## src/rtl/lstm_gate_scheduler.sv

```systemverilog
// ----------------------------------------------------------------------------
// lstm_gate_scheduler
//
// Time-shares one external multiply-add unit (out = W0*X + W1*h + b) across
// the four LSTM gate pre-activations i, f, g, o.
//
// A sample (x_t, h_{t-1}) is accepted over a valid/ready handshake. The four
// gate operand sets are then issued to the shared unit in fixed order
// (i, f, g, o). Each result is captured into its gate register. Finally the
// four pre-activations are presented together over a second valid/ready
// handshake.
//
// Ports
//   clk, rst              clock; synchronous active-high reset
//   in_valid / in_ready   sample handshake (x_in, h_in)
//   w_cfg, b_cfg          live weight / bias configuration, static while busy
//   mac_x .. mac_b        operands to the shared unit, held between issues
//   mac_out               result from the shared unit
//   out_valid / out_ready result handshake (gate_i, gate_f, gate_g, gate_o)
//   busy                  high whenever the scheduler is not idle
//
// Parameters
//   DATA_WIDTH   width of every data word
//   FRACT_WIDTH  fixed-point fraction bits; carried for the datapath owner only
//   MAC_LATENCY  cycles from operand issue to a valid mac_out (0 = combinational)
// ----------------------------------------------------------------------------
module lstm_gate_scheduler #(
    parameter int DATA_WIDTH  = 16,
    parameter int FRACT_WIDTH = 8,
    parameter int MAC_LATENCY = 0
) (
    input  logic                    clk,
    input  logic                    rst,
    input  logic                    in_valid,
    output logic                    in_ready,
    input  logic [DATA_WIDTH-1:0]   x_in,
    input  logic [DATA_WIDTH-1:0]   h_in,
    input  logic [8*DATA_WIDTH-1:0] w_cfg,
    input  logic [4*DATA_WIDTH-1:0] b_cfg,
    output logic [DATA_WIDTH-1:0]   mac_x,
    output logic [DATA_WIDTH-1:0]   mac_h,
    output logic [DATA_WIDTH-1:0]   mac_w0,
    output logic [DATA_WIDTH-1:0]   mac_w1,
    output logic [DATA_WIDTH-1:0]   mac_b,
    input  logic [DATA_WIDTH-1:0]   mac_out,
    output logic                    out_valid,
    input  logic                    out_ready,
    output logic [DATA_WIDTH-1:0]   gate_i,
    output logic [DATA_WIDTH-1:0]   gate_f,
    output logic [DATA_WIDTH-1:0]   gate_g,
    output logic [DATA_WIDTH-1:0]   gate_o,
    output logic                    busy
);

    typedef enum logic [1:0] {
        IDLE  = 2'd0,
        ISSUE = 2'd1,
        WAIT  = 2'd2,
        DONE  = 2'd3
    } state_t;

    // Wait counter runs 0 .. MAC_LATENCY-1; kept at least one bit wide so the
    // MAC_LATENCY=0 build still elaborates (the WAIT state is unreachable there).
    localparam int CNT_W = (MAC_LATENCY > 1) ? $clog2(MAC_LATENCY) : 1;
    localparam logic [CNT_W-1:0] CNT_LAST =
        (MAC_LATENCY > 0) ? CNT_W'(MAC_LATENCY - 1) : '0;

    state_t                       state;
    state_t                       state_next;
    logic [1:0]                   gate_idx;
    logic [CNT_W-1:0]             wait_cnt;
    logic [DATA_WIDTH-1:0]        x_lat;
    logic [DATA_WIDTH-1:0]        h_lat;
    logic [DATA_WIDTH-1:0]        w0_q;
    logic [DATA_WIDTH-1:0]        w1_q;
    logic [DATA_WIDTH-1:0]        b_q;
    logic [3:0][DATA_WIDTH-1:0]   gate_q;

    logic                         accept;
    logic                         capture;
    logic                         load_ops;
    logic [1:0]                   load_idx;

    // ------------------------------------------------------------------------
    // Next-state and control decode
    // ------------------------------------------------------------------------
    // NOTE: every signal written here gets a default first, so no path through
    // the case statement leaves one unassigned and no latch is inferred.
    always_comb begin
        state_next = state;
        accept     = 1'b0;
        capture    = 1'b0;

        case (state)
            IDLE: begin
                if (in_valid) begin
                    accept     = 1'b1;
                    state_next = ISSUE;
                end
            end
            ISSUE: begin
                if (MAC_LATENCY == 0) begin
                    capture    = 1'b1;
                    state_next = (gate_idx == 2'd3) ? DONE : ISSUE;
                end else begin
                    state_next = WAIT;
                end
            end
            WAIT: begin
                if (wait_cnt == CNT_LAST) begin
                    capture    = 1'b1;
                    state_next = (gate_idx == 2'd3) ? DONE : ISSUE;
                end
            end
            DONE: begin
                if (out_ready) begin
                    state_next = IDLE;
                end
            end
            default: state_next = IDLE;
        endcase
    end

    // Operands are registered one edge ahead of the ISSUE cycle that uses them:
    // on accept for gate 0, and on each non-final capture for the next gate.
    // This keeps mac_* glitch-free and stable for the whole issue/wait window.
    assign load_ops = accept | (capture & (gate_idx != 2'd3));
    assign load_idx = accept ? 2'd0 : (gate_idx + 2'd1);

    // ------------------------------------------------------------------------
    // State and datapath registers
    // ------------------------------------------------------------------------
    // NOTE: sequential state uses non-blocking assignments only, so every
    // register sees the pre-edge values of the others regardless of order.
    always_ff @(posedge clk) begin
        if (rst) begin
            state    <= IDLE;
            gate_idx <= 2'd0;
            wait_cnt <= '0;
            x_lat    <= '0;
            h_lat    <= '0;
            w0_q     <= '0;
            w1_q     <= '0;
            b_q      <= '0;
            // NOTE: the gate result array is explicitly cleared on reset
            // because an in-flight sample must not leak partial results.
            gate_q   <= '0;
        end else begin
            state <= state_next;

            if (accept) begin
                x_lat    <= x_in;
                h_lat    <= h_in;
                gate_idx <= 2'd0;
            end else if (capture && (gate_idx != 2'd3)) begin
                gate_idx <= gate_idx + 2'd1;
            end

            if (load_ops) begin
                w0_q <= w_cfg[(2 * int'(load_idx))     * DATA_WIDTH +: DATA_WIDTH];
                w1_q <= w_cfg[(2 * int'(load_idx) + 1) * DATA_WIDTH +: DATA_WIDTH];
                b_q  <= b_cfg[int'(load_idx) * DATA_WIDTH +: DATA_WIDTH];
            end

            if (capture) begin
                gate_q[gate_idx] <= mac_out;
            end

            if ((state == WAIT) && !capture) begin
                wait_cnt <= wait_cnt + 1'b1;
            end else begin
                wait_cnt <= '0;
            end
        end
    end

    // ------------------------------------------------------------------------
    // Outputs
    // ------------------------------------------------------------------------
    assign in_ready  = (state == IDLE);
    assign out_valid = (state == DONE);
    assign busy      = (state != IDLE);

    assign mac_x  = x_lat;
    assign mac_h  = h_lat;
    assign mac_w0 = w0_q;
    assign mac_w1 = w1_q;
    assign mac_b  = b_q;

    assign gate_i = gate_q[0];
    assign gate_f = gate_q[1];
    assign gate_g = gate_q[2];
    assign gate_o = gate_q[3];

endmodule

```

## config.mk

```make
export PLATFORM = asap7
export DESIGN_NAME = lstm_gate_scheduler
export DESIGN_NICKNAME = d
export VERILOG_FILES = /design/src/rtl/lstm_gate_scheduler.sv
export SDC_FILE = /design/constraint.sdc
export NUM_CORES = 1
export LEC_CHECK = 0
export ABC_AREA = 1
export BUFFER_PORTS_ARGS = -buffer_cell BUFx2_ASAP7_75t_R
export CORE_MARGIN = 1
export CORE_UTILIZATION = 40
export CORNER = BC
export CTS_BUF_LIST = BUFx8_ASAP7_75t_R
export CTS_CLUSTER_SIZE = 14
export DETAILED_ROUTE_END_ITERATION = 8
export GPL_ROUTABILITY_DRIVEN = 1
export GPL_TIMING_DRIVEN = 0
export MAX_ROUTING_LAYER = M5
export PLACE_DENSITY_LB_ADDON = 0.25
export SYNTH_ARGS = -nofsm -noshare
export SYNTH_HDL_FRONTEND = slang
export SYNTH_SLANG_ARGS = --single-unit
```

## constraint.sdc

```tcl
# times in ps, capacitances in fF
create_clock -name clk -period 310 [get_ports clk]
set_clock_uncertainty 10 [all_clocks]
set_input_delay 15.5 -clock clk [delete_from_list [all_inputs] [get_ports clk]]
set_output_delay 15.5 -clock clk [all_outputs]
set_load 1 [all_outputs]
```

==> flow_summary.ini, run 1 <==
[run_status]
status = finished, final reports clean

[routing]
wl_um = 4070
drt_iter0_drc = 188
num_vias = 12400
drtAntennaViolNets = 0
remaining_drc_errors = 0
post_drt_wl_per_cell_um = 2.05
first_pass_iters = 4
vias_per_cell = 6.23

[placed_design]
dpl-instance-area_um2 = 165
dp_hpwl_um = 2970
routabilityCongestion = 0.638
pre_cts_ws_ps = 69.8
port_buffers = 389

[yosys]
synth_xor_area_share_pct = 0
synth_commonest_cells = AOI21x1, INVx1, DFFHQNx1, OA21x2, NAND2x1
synth_nets = 1316
async_flop_share_pct = 0
yosys.area_share.simple_pct = 24.5
synthFlopType = DFFHQNx1
ys_seq_elements = 149
synth_comb_area_leader = compound AO/OA/AOI/OAI gates
yosysUniqueCellTypes = 24
synth_top_area_share_pct = 32.7
synth_warnings = 1
synth_top_cell_by_area = DFFHQNx1
yosysMostFrequentCell = AOI21x1
syn_inst = 1072
syn_area_um2 = 133
yosys.area_share.adder_pct = 0
yosysSeqAreaShare_pct = 32.7
synth_area_leaders = DFFHQNx1, AOI21x1, NAND3x1
avgSynthCellArea_um2 = 0.124
synth_compound_area_share_pct = 31.8

[finish]
final_area_um2 = 197
fin_nets = 2080
antenna_cells = 0
area.growth.synth_to_final_pct = 48.4
drive_above_1_share_pct = 54.3

[worst_setup_path]
crit_family = buffers and inverters
slowest_stage = DFFHQNx1
setup.worst_path.start = state[1]
r2r-start = state[1]
path_class = register to register
start_kind = register
reg2reg_to = mac_b[14]
cp_cell_sequence = NAND3x2, INVx2, NOR2x1, BUFx3, BUFx3, AOI21x1, BUFx2, NOR2x1, BUFx2, AOI21x1, BUFx2
worst_ep_required_time_ps = 342
critPathMaxFanout = 10
cpPeakStageDelay_ps = 60
cp-end-kind = register
cp_data_arrival_time_ps = 304
worst-path-buf-inv = 6
ff2ff_setup_slack_ps = 38
critPathMostFrequentCell = BUFx2
ff2ff_path_depth = 11

[timing]
holdWs_ps = 3.15
hold_viol = 0
fin_setup_tns_ps = 0
post-route-period-util_pct = 87.8
slew_violations = 0
finalWorstPathRequiredPeriod_ps = 272
worstMarginPinSlew_ps = 62.6
max_freq_mhz = 3680
slew-limit-headroom_pct = 80.4
fin_ws_ps = 37.9
final-setup-viol-count = 0
rsz0062_at_grt = no

[floorplanning]
fp.dieH_um = 20.2
die-area_um2 = 410
rows = 67
start_util_pct = 40.4
core_um2 = 329
ios = 391
die_w_um = 20.2

[clock_network]
htree_levels = 4
postCtsSetupBuffers = 0
clock_path_buffers = 2
cts-buffers-inserted = 17
cts.sink_count = 149
insertion_delay_ps = 49
cts_root_buf = BUFx8
postCtsResizedCells = 0
clkTransAtPathRegs_ps = 17
cts_tree = done

[power_and_ir_drop]
power.density_mw_per_mm2 = 11400
p_sw_share_pct = 34.4
cell_internal_pwr_mw = 1.48
ir_drop_mv = 3.81
finalPower_mw = 2.25
switchingPower_uw = 775
clockPowerShare_pct = 29.1
power_frac_seq_pct = 36.0
cellLeakagePower_nw = 118
combPwrFrac_pct = 34.9

[global_routing]
grt_first_pass_wirelength_um = 6210
overflow = 0
grt_pass1_vias = 12200
grt_max_degree = 17
grt_usage_pct = 15.8

[worst_hold_path]
worstHoldPathType = primary input to register
min-delay-start = h_in[15]
hold_path_end = mac_h[15]
holdPathStages = 5

[job]
cap_viol_max_count = 0
-- sequential cells by signal, indices dropped and copies added (netlist names), 16 cells and up --
signal	count
gate_f	16
gate_g	16
gate_i	16
gate_o	16
mac_b	16
mac_h	16
mac_w0	16
mac_w1	16
mac_x	16
-- metal layers --
layer  vias up  wire length [um]  global-route usage [%]
M4         254               460                    5.03
M5           0               276                    5.12
M6           0                 0                       -
M1        4974                 -                       -
M7           -                 0                       -
M3         755              1900                    24.1
M2        6374              1420                    25.1
-- how the worst max path moves through the flow --
stage / endpoint / slack (ps) / depth (start not counted)
finish: mac_b[14] / 38 / 11
global route: mac_b[11] / 23 / 11
CTS: mac_w1[3] / 38 / 11
detailed placement: mac_w0[14] / 70 / 8
global placement: mac_w0[14] / 71 / 8
floorplan: mac_b[0] / 100 / 7
-- power groups by stage --
stage               Combinational, mW  Sequential [mW]  Clock, mW
floorplan                       0.437            0.834          0
global placement                0.627            0.835          0
detailed placement              0.630            0.835          0
CTS                             0.768            0.812      0.661
global route                    0.820            0.813      0.684
finish                          0.785            0.811      0.655
-- placed cells by master, fill, tap and decap left out, drive strengths merged --
cell	netlist	final
AND3	1	1
CKINVDC	0	7
AO21	1	1
DFFHQN	149	149
TIELO	1	1
NAND2	99	99
AOI211	1	1
OA21	112	112
NAND3	97	97
AND2	20	20
OA211	1	1
NOR2	72	72
AOI21	194	194
BUF	87	850
OAI21	68	68
INV	169	176
-- layout make-up --
cell class | count | area [um2]
inverters | 169 | 7.46
multi-input cells | 666 | 75.0
clock inverters | 14 | 3.03
fillers | 1717 | 132
repair buffers | 745 | 54.3
plain buffers | 87 | 7.12
well taps | 134 | 3.91
tie cells | 1 | 0.0437
clock buffers | 18 | 3.15
flip-flops and latches | 149 | 43.4
-- cell families (layout without fill, tap and decap cells) --
kind of cell,Yosys count,count (layout)
AOI/OAI and AO/OA,377,377
and+or+nand+nor,289,289
buffers and inverters,256,1033
DFF,149,149
other,1,1
-- worst reg2reg max path: stages, from the launching register on --
cell	delay, ps
DFFHQNx1	60
NAND3x2	21
INVx2	19
NOR2x1	18
BUFx3	28
BUFx3	32
AOI21x1	18
BUFx2	16
NOR2x1	6
BUFx2	15
AOI21x1	8
BUFx2	14
-- metrics by stage --
| stage | util, % | std cells |
|---|---|---|
| global placement | 50.2 | 1595 |
| global route | 60.0 | 1983 |
| floorplan | - | 1072 |
| finish | 60.0 | 1983 |
| CTS | 59.3 | 1954 |
| detailed placement | 50.2 | 1595 |
-- repair_timing --
item	4_1_cts	5_1_grt
hold endpoints to repair	148	7
endpoints found under the setup margin	0	0
hold buffers	327	29
(Power assumes the default switching activity.)
==> run 2: changes to the inputs <==
- CORE_ASPECT_RATIO: unset -> 0.5
- clock period: 310 -> 340 ps (I/O delays scaled with it)
==> flow_summary.ini, run 2 (same netlist as run 1, synthesis figures left out) <==
[run_status]
status = finished, final reports clean

[timing]
fin_ws_ps = 69.0
slew_violations = 0
hold_viol = 0
max_freq_mhz = 3690
rsz0062_at_grt = no
slew-limit-headroom_pct = 80.9
finalWorstPathRequiredPeriod_ps = 271
final-setup-viol-count = 0
fin_setup_tns_ps = 0
post-route-period-util_pct = 79.7
worstMarginPinSlew_ps = 61.1

[worst_setup_path]
worst-path-buf-inv = 5
critPathMaxFanout = 10
path_depth = 10
cp_data_arrival_time_ps = 302
start_kind = register
worst_ep_required_time_ps = 371
crit_family = buffers and inverters
cp_cell_sequence = NAND3x2, BUFx2, BUFx2, NAND3x1, AOI21x1, BUFx2, NOR2x1, BUFx2, AOI21x1, BUFx2
r2r-start = state[1]
reg2reg_to = mac_w0[3]
critPathMostFrequentCell = BUFx2
ff2ff_path_depth = 10
ff2ff_setup_slack_ps = 69
cpPeakStageDelay_ps = 57
slowest_stage = DFFHQNx1
cp-end-kind = register
path_class = register to register

[placed_design]
routabilityCongestion = 0.627
dp_hpwl_um = 3070
pre_cts_ws_ps = 101
port_buffers = 389

[worst_hold_path]
worstHoldPathType = primary input to register
hold_path_end = mac_w1[4]
min-delay-start = w_cfg[84]
holdPathStages = 6

[power_and_ir_drop]
switchingPower_uw = 692
cellLeakagePower_nw = 117
power_frac_seq_pct = 36.4
clockPowerShare_pct = 28.4
cell_internal_pwr_mw = 1.34
combPwrFrac_pct = 35.2
ir_drop_mv = 5.02
p_sw_share_pct = 34.1
power.density_mw_per_mm2 = 10400

[finish]
final_common_cell = BUFx2
fin_nets = 2069
mostFrequentLayoutCells = BUFx2, AOI21x1, INVx1
area.growth.synth_to_final_pct = 46.9
antenna_cells = 0
drive_above_1_share_pct = 54.0
fillers = 1756

[global_routing]
grt_usage_pct = 15.2
grt_first_pass_wirelength_um = 6190
grt_use_m3_pct = 24.5
top_usage_layer = M3
overflow = 0
use_m2_pct = 23.6
grt_pass1_vias = 12400
m4_usage_pct = 3.34
grt_max_degree = 17

[routing]
num_vias = 12600
drt_iter0_drc = 152
wl_um = 4030
drtAntennaViolNets = 0
vias_per_cell = 6.45
first_pass_iters = 4
post_drt_wl_per_cell_um = 2.06
remaining_drc_errors = 0

[job]
cap_viol_max_count = 0

[clock_network]
cts_root_buf = BUFx8
cts_tree = done
clkTransAtPathRegs_ps = 16
postCtsResizedCells = 0
cts.sink_count = 149
clock_path_buffers = 2
cts-buffers-inserted = 17
htree_levels = 4
insertion_delay_ps = 50

[floorplanning]
fp.dieH_um = 14.9
core_um2 = 327
die-area_um2 = 414
start_util_pct = 40.7
rows = 47
die_w_um = 27.8
ios = 391
[run 2: changes by cell type in the layout (fill, tap and decap cells not counted), sizes merged]
cell	before	now
INV	176	179
BUF	850	839
CKINVDC	7	4
[run 2: worst max-delay path by stage]
stage                            to  slack (ps)     start
after floorplan            mac_b[0]         130  state[1]
after global placement     mac_b[5]         102  state[1]
after detailed placement   mac_b[5]         101  state[1]
after CTS                  mac_b[5]          69  state[1]
after global routing       mac_b[5]          60  state[1]
final                     mac_w0[3]          69  state[1]
[run 2: metal layers]
layer  share of wire, %  wire length (um)  up-vias
M7                    0                 0        -
M6                    0                 0        0
M5                  7.9               320        0
M4                  7.4               300      347
M3                   50              2000      747
M2                   35              1410     6576
M1                    -                 -     4951
[run 2: final cells by class]
cell class | count | area (um2) | share of cell area, %
Multi-Input combinational cell | 666 | 75.0 | 38.4
Timing Repair Buffer | 734 | 53.5 | 27.4
Sequential cell | 149 | 43.4 | 22.2
Inverter | 169 | 7.46 | 3.82
Buffer | 87 | 7.12 | 3.64
Tap cell | 118 | 3.44 | 1.76
Clock buffer | 18 | 3.15 | 1.61
Clock inverter | 14 | 2.32 | 1.19
Tie cell | 1 | 0.0437 | 0.0224
[run 2: per-stage QoR]
| step | power, mW | cell area (um2) | utilization [%] | hold WS [ps] | instances |
|---|---|---|---|---|---|
| 2_1_floorplan | 1.16 | 133 | - | 12.6 | 1072 |
| 3_3_place_gp | 1.33 | 165 | 50.4 | 25.6 | 1579 |
| 3_5_place_dp | 1.34 | 165 | 50.4 | 25.6 | 1579 |
| 4_1_cts | 2.03 | 194 | 59.3 | -11.7 | 1935 |
| 5_1_grt | 2.09 | 195 | 59.8 | 0.171 | 1956 |
| 6_report | 2.03 | 195 | 59.8 | 1.51 | 1956 |
[run 2: what timing repair did]
| action | 4_1_cts | 5_1_grt |
|---|---|---|
| hold buffers | 324 | 21 |
| endpoints found under the setup margin | 0 | 0 |
| setup buffers | 0 | 0 |
| endpoints found under the hold margin | 146 | 7 |
[run 2: power by group through the flow]
stage / logic [mW] / clock network, mW / registers, mW
floorplan: 0.398 / 0 / 0.760
global placement: 0.572 / 0 / 0.761
detailed placement: 0.577 / 0 / 0.762
CTS: 0.704 / 0.581 / 0.741
global route: 0.746 / 0.605 / 0.741
finish: 0.716 / 0.576 / 0.740
[run 2: worst register-to-register path, stage delays in order (launching register included)]
cell and delay [ps]:
DFFHQNx1 57, NAND3x2 30, BUFx2 35, BUFx2 43, NAND3x1 16, AOI21x1 11, BUFx2 17, NOR2x1 7
BUFx2 15, AOI21x1 8, BUFx2 14
==> run 3: changes to the inputs <==
- ABC_AREA: 1 -> 0
- clock period: 340 -> 240 ps (I/O delays scaled with it)
==> flow_summary.ini, run 3 <==
[run_status]
status = finished, final reports clean

[job]
cap_viol_max_count = 0

[power_and_ir_drop]
finalPower_mw = 2.61
switchingPower_uw = 753
combPwrFrac_pct = 28.1
ir_drop_mv = 7.63
power_frac_seq_pct = 40.9
power.density_mw_per_mm2 = 15000
p_sw_share_pct = 28.9
clockPowerShare_pct = 31.0
cell_internal_pwr_mw = 1.85
cellLeakagePower_nw = 113

[worst_setup_path]
worst_ep_required_time_ps = 271
path_class = register to register
cpPeakStageDelay_ps = 53
reg2reg_to = mac_w1[14]
cp_cell_sequence = XOR2x2, BUFx2, BUFx2, AND3x1, AO21x1, BUFx2, AO221x1
ff2ff_setup_slack_ps = 1
worst-path-buf-inv = 3
r2r-start = gate_idx[1]
start_kind = register
critPathMaxFanout = 10
cp-end-kind = register
slowest_stage = DFFHQNx1
cp_data_arrival_time_ps = 270
ff2ff_path_depth = 7
crit_family = buffers and inverters
critPathMostFrequentCell = BUFx2

[timing]
fin_ws_ps = 1.20
slew_violations = 0
hold_viol = 0
finalWorstPathRequiredPeriod_ps = 239
worstMarginPinSlew_ps = 46.1
rsz0062_at_grt = yes
slew-limit-headroom_pct = 85.6
max_freq_mhz = 4190
post-route-period-util_pct = 99.5
final-setup-viol-count = 0
fin_setup_tns_ps = 0

[floorplanning]
rows = 42
die-area_um2 = 346
start_util_pct = 41.2
core_um2 = 264
die_w_um = 25.3
fp.dieH_um = 13.7
ios = 391

[finish]
final_area_um2 = 174
fin_nets = 1935
final_common_cell = BUFx2
antenna_cells = 0
drive_above_1_share_pct = 67.7
fillers = 1280
mostFrequentLayoutCells = BUFx2, INVx1, DFFHQNx1
area.growth.synth_to_final_pct = 59.8

[routing]
first_pass_iters = 6
num_vias = 11900
drtAntennaViolNets = 0
vias_per_cell = 6.64
post_drt_wl_per_cell_um = 2.15
remaining_drc_errors = 0
wl_um = 3850
drt_iter0_drc = 307

[placed_design]
dp_hpwl_um = 2710
port_buffers = 390
pre_cts_ws_ps = 6.64
dpl-instance-area_um2 = 140
routabilityCongestion = 0.681

[yosys]
avgSynthCellArea_um2 = 0.122
synth_nets = 1133
synthFlopType = DFFHQNx1
async_flop_share_pct = 0
yosysUniqueCellTypes = 26
syn_area_um2 = 109
syn_inst = 889
synth_warnings = 1
synth_area_leaders = DFFHQNx1, OA211x2, AND3x1
synth_top_cell_by_area = DFFHQNx1
synth_top_area_share_pct = 40.0
synth_commonest_cells = DFFHQNx1, INVx1, OA211x2, AND3x1, NAND2x1
ys_seq_elements = 149
yosysSeqAreaShare_pct = 40.0

[clock_network]
cts.sink_count = 149
postCtsSetupBuffers = 0
cts-buffers-inserted = 17
clkTransAtPathRegs_ps = 14
insertion_delay_ps = 49
htree_levels = 4
cts_root_buf = BUFx8
clock_path_buffers = 2
cts_tree = done

[worst_hold_path]
holdPathStages = 4
hold_path_end = gate_g[5]
worstHoldPathType = primary input to register
min-delay-start = mac_out[5]

[global_routing]
grt_max_degree = 17
overflow = 0
grt_pass1_vias = 11000
grt_first_pass_wirelength_um = 5510
grt_usage_pct = 16.6
run 3: cell types whose count changed after synthesis, sizes merged, moves of 63 or more:
cell / previous run / this run
AND3: 1 / 98
AOI21: 194 / 1
NAND3: 97 / 1
NOR2: 72 / 1
OA21: 112 / 49
OA211: 1 / 99
OAI21: 68 / 0
run 3: cell families (layout without fill, tap and decap cells):
kind of cell,count (synthesis),count (layout),synth area share (%)
simple gates,257,257,21.0
compound gates,253,253,26.9
flops,149,149,40.0
xor+xnor,1,1,0.148
other cells,1,1,0.0402
buf+inv,228,1043,11.9
run 3: worst max-delay path by stage:
stage,startpoint,end,slack (ps),cells past startpoint
finish,gate_idx[1],mac_w1[14],1,7
global placement,gate_idx[0],mac_b[1],8,6
global route,gate_idx[1],mac_w1[14],-2,7
CTS,gate_idx[0],mac_w1[14],3,7
floorplan,gate_idx[0],mac_b[0],32,6
detailed placement,gate_idx[0],mac_b[1],7,6
run 3: metrics by stage:
stage / util (%) / hold WS, ps / instances
2_1_floorplan: - / -3.27 / 889
3_3_place_gp: 52.9 / 11.7 / 1363
3_5_place_dp: 52.9 / 12.1 / 1363
4_1_cts: 62.7 / -12.6 / 1675
5_1_grt: 65.8 / 0.0451 / 1788
6_report: 65.8 / 1.84 / 1788
run 3: final cells by class:
class                           count  area, um2  share of cell area [%]
Timing Repair Buffer              783       57.1                    32.9
Multi-Input combinational cell    511       52.3                    30.1
Sequential cell                   149       43.5                    25.0
Inverter                          151       6.63                    3.82
Buffer                             77       6.33                    3.64
Clock buffer                       18       3.15                    1.81
Tap cell                           84       2.45                    1.41
Clock inverter                     14       2.30                    1.33
Tie cell                            1     0.0437                  0.0252
run 3: routing by layer:
layer  wire, um  vias up  global-route usage [%]
M1            -     4603                       -
M6            0        0                       -
M5          332        0                    6.80
M2         1250     6022                    24.1
M3         1850      928                    25.8
M7            0        -                       -
M4          410      320                    5.75
run 3: repair_timing:
item,in CTS,in global routing
endpoints found under the setup margin,0,12
hold buffers,280,113
resized for setup,0,2
hold endpoints to repair,147,52
run 3: worst reg2reg max path: cells and delay by family, from the launching register on:
family / cells / stage delay, ps
AO/OA/AOI/OAI: 2 / 31
XOR/XNOR: 1 / 41
buffers and inverters: 3 / 74
flip-flops: 1 / 53
AND/OR/NAND/NOR: 1 / 23
run 3: power by group through the flow:
stage          Combinational, mW  Sequential, mW  Clock [mW]
6_report                   0.734            1.06       0.808
5_1_grt                    0.760            1.07       0.846
4_1_cts                    0.682            1.06       0.815
3_5_place_dp               0.575            1.09           0
3_3_place_gp               0.571            1.09           0
2_1_floorplan              0.356            1.09           0
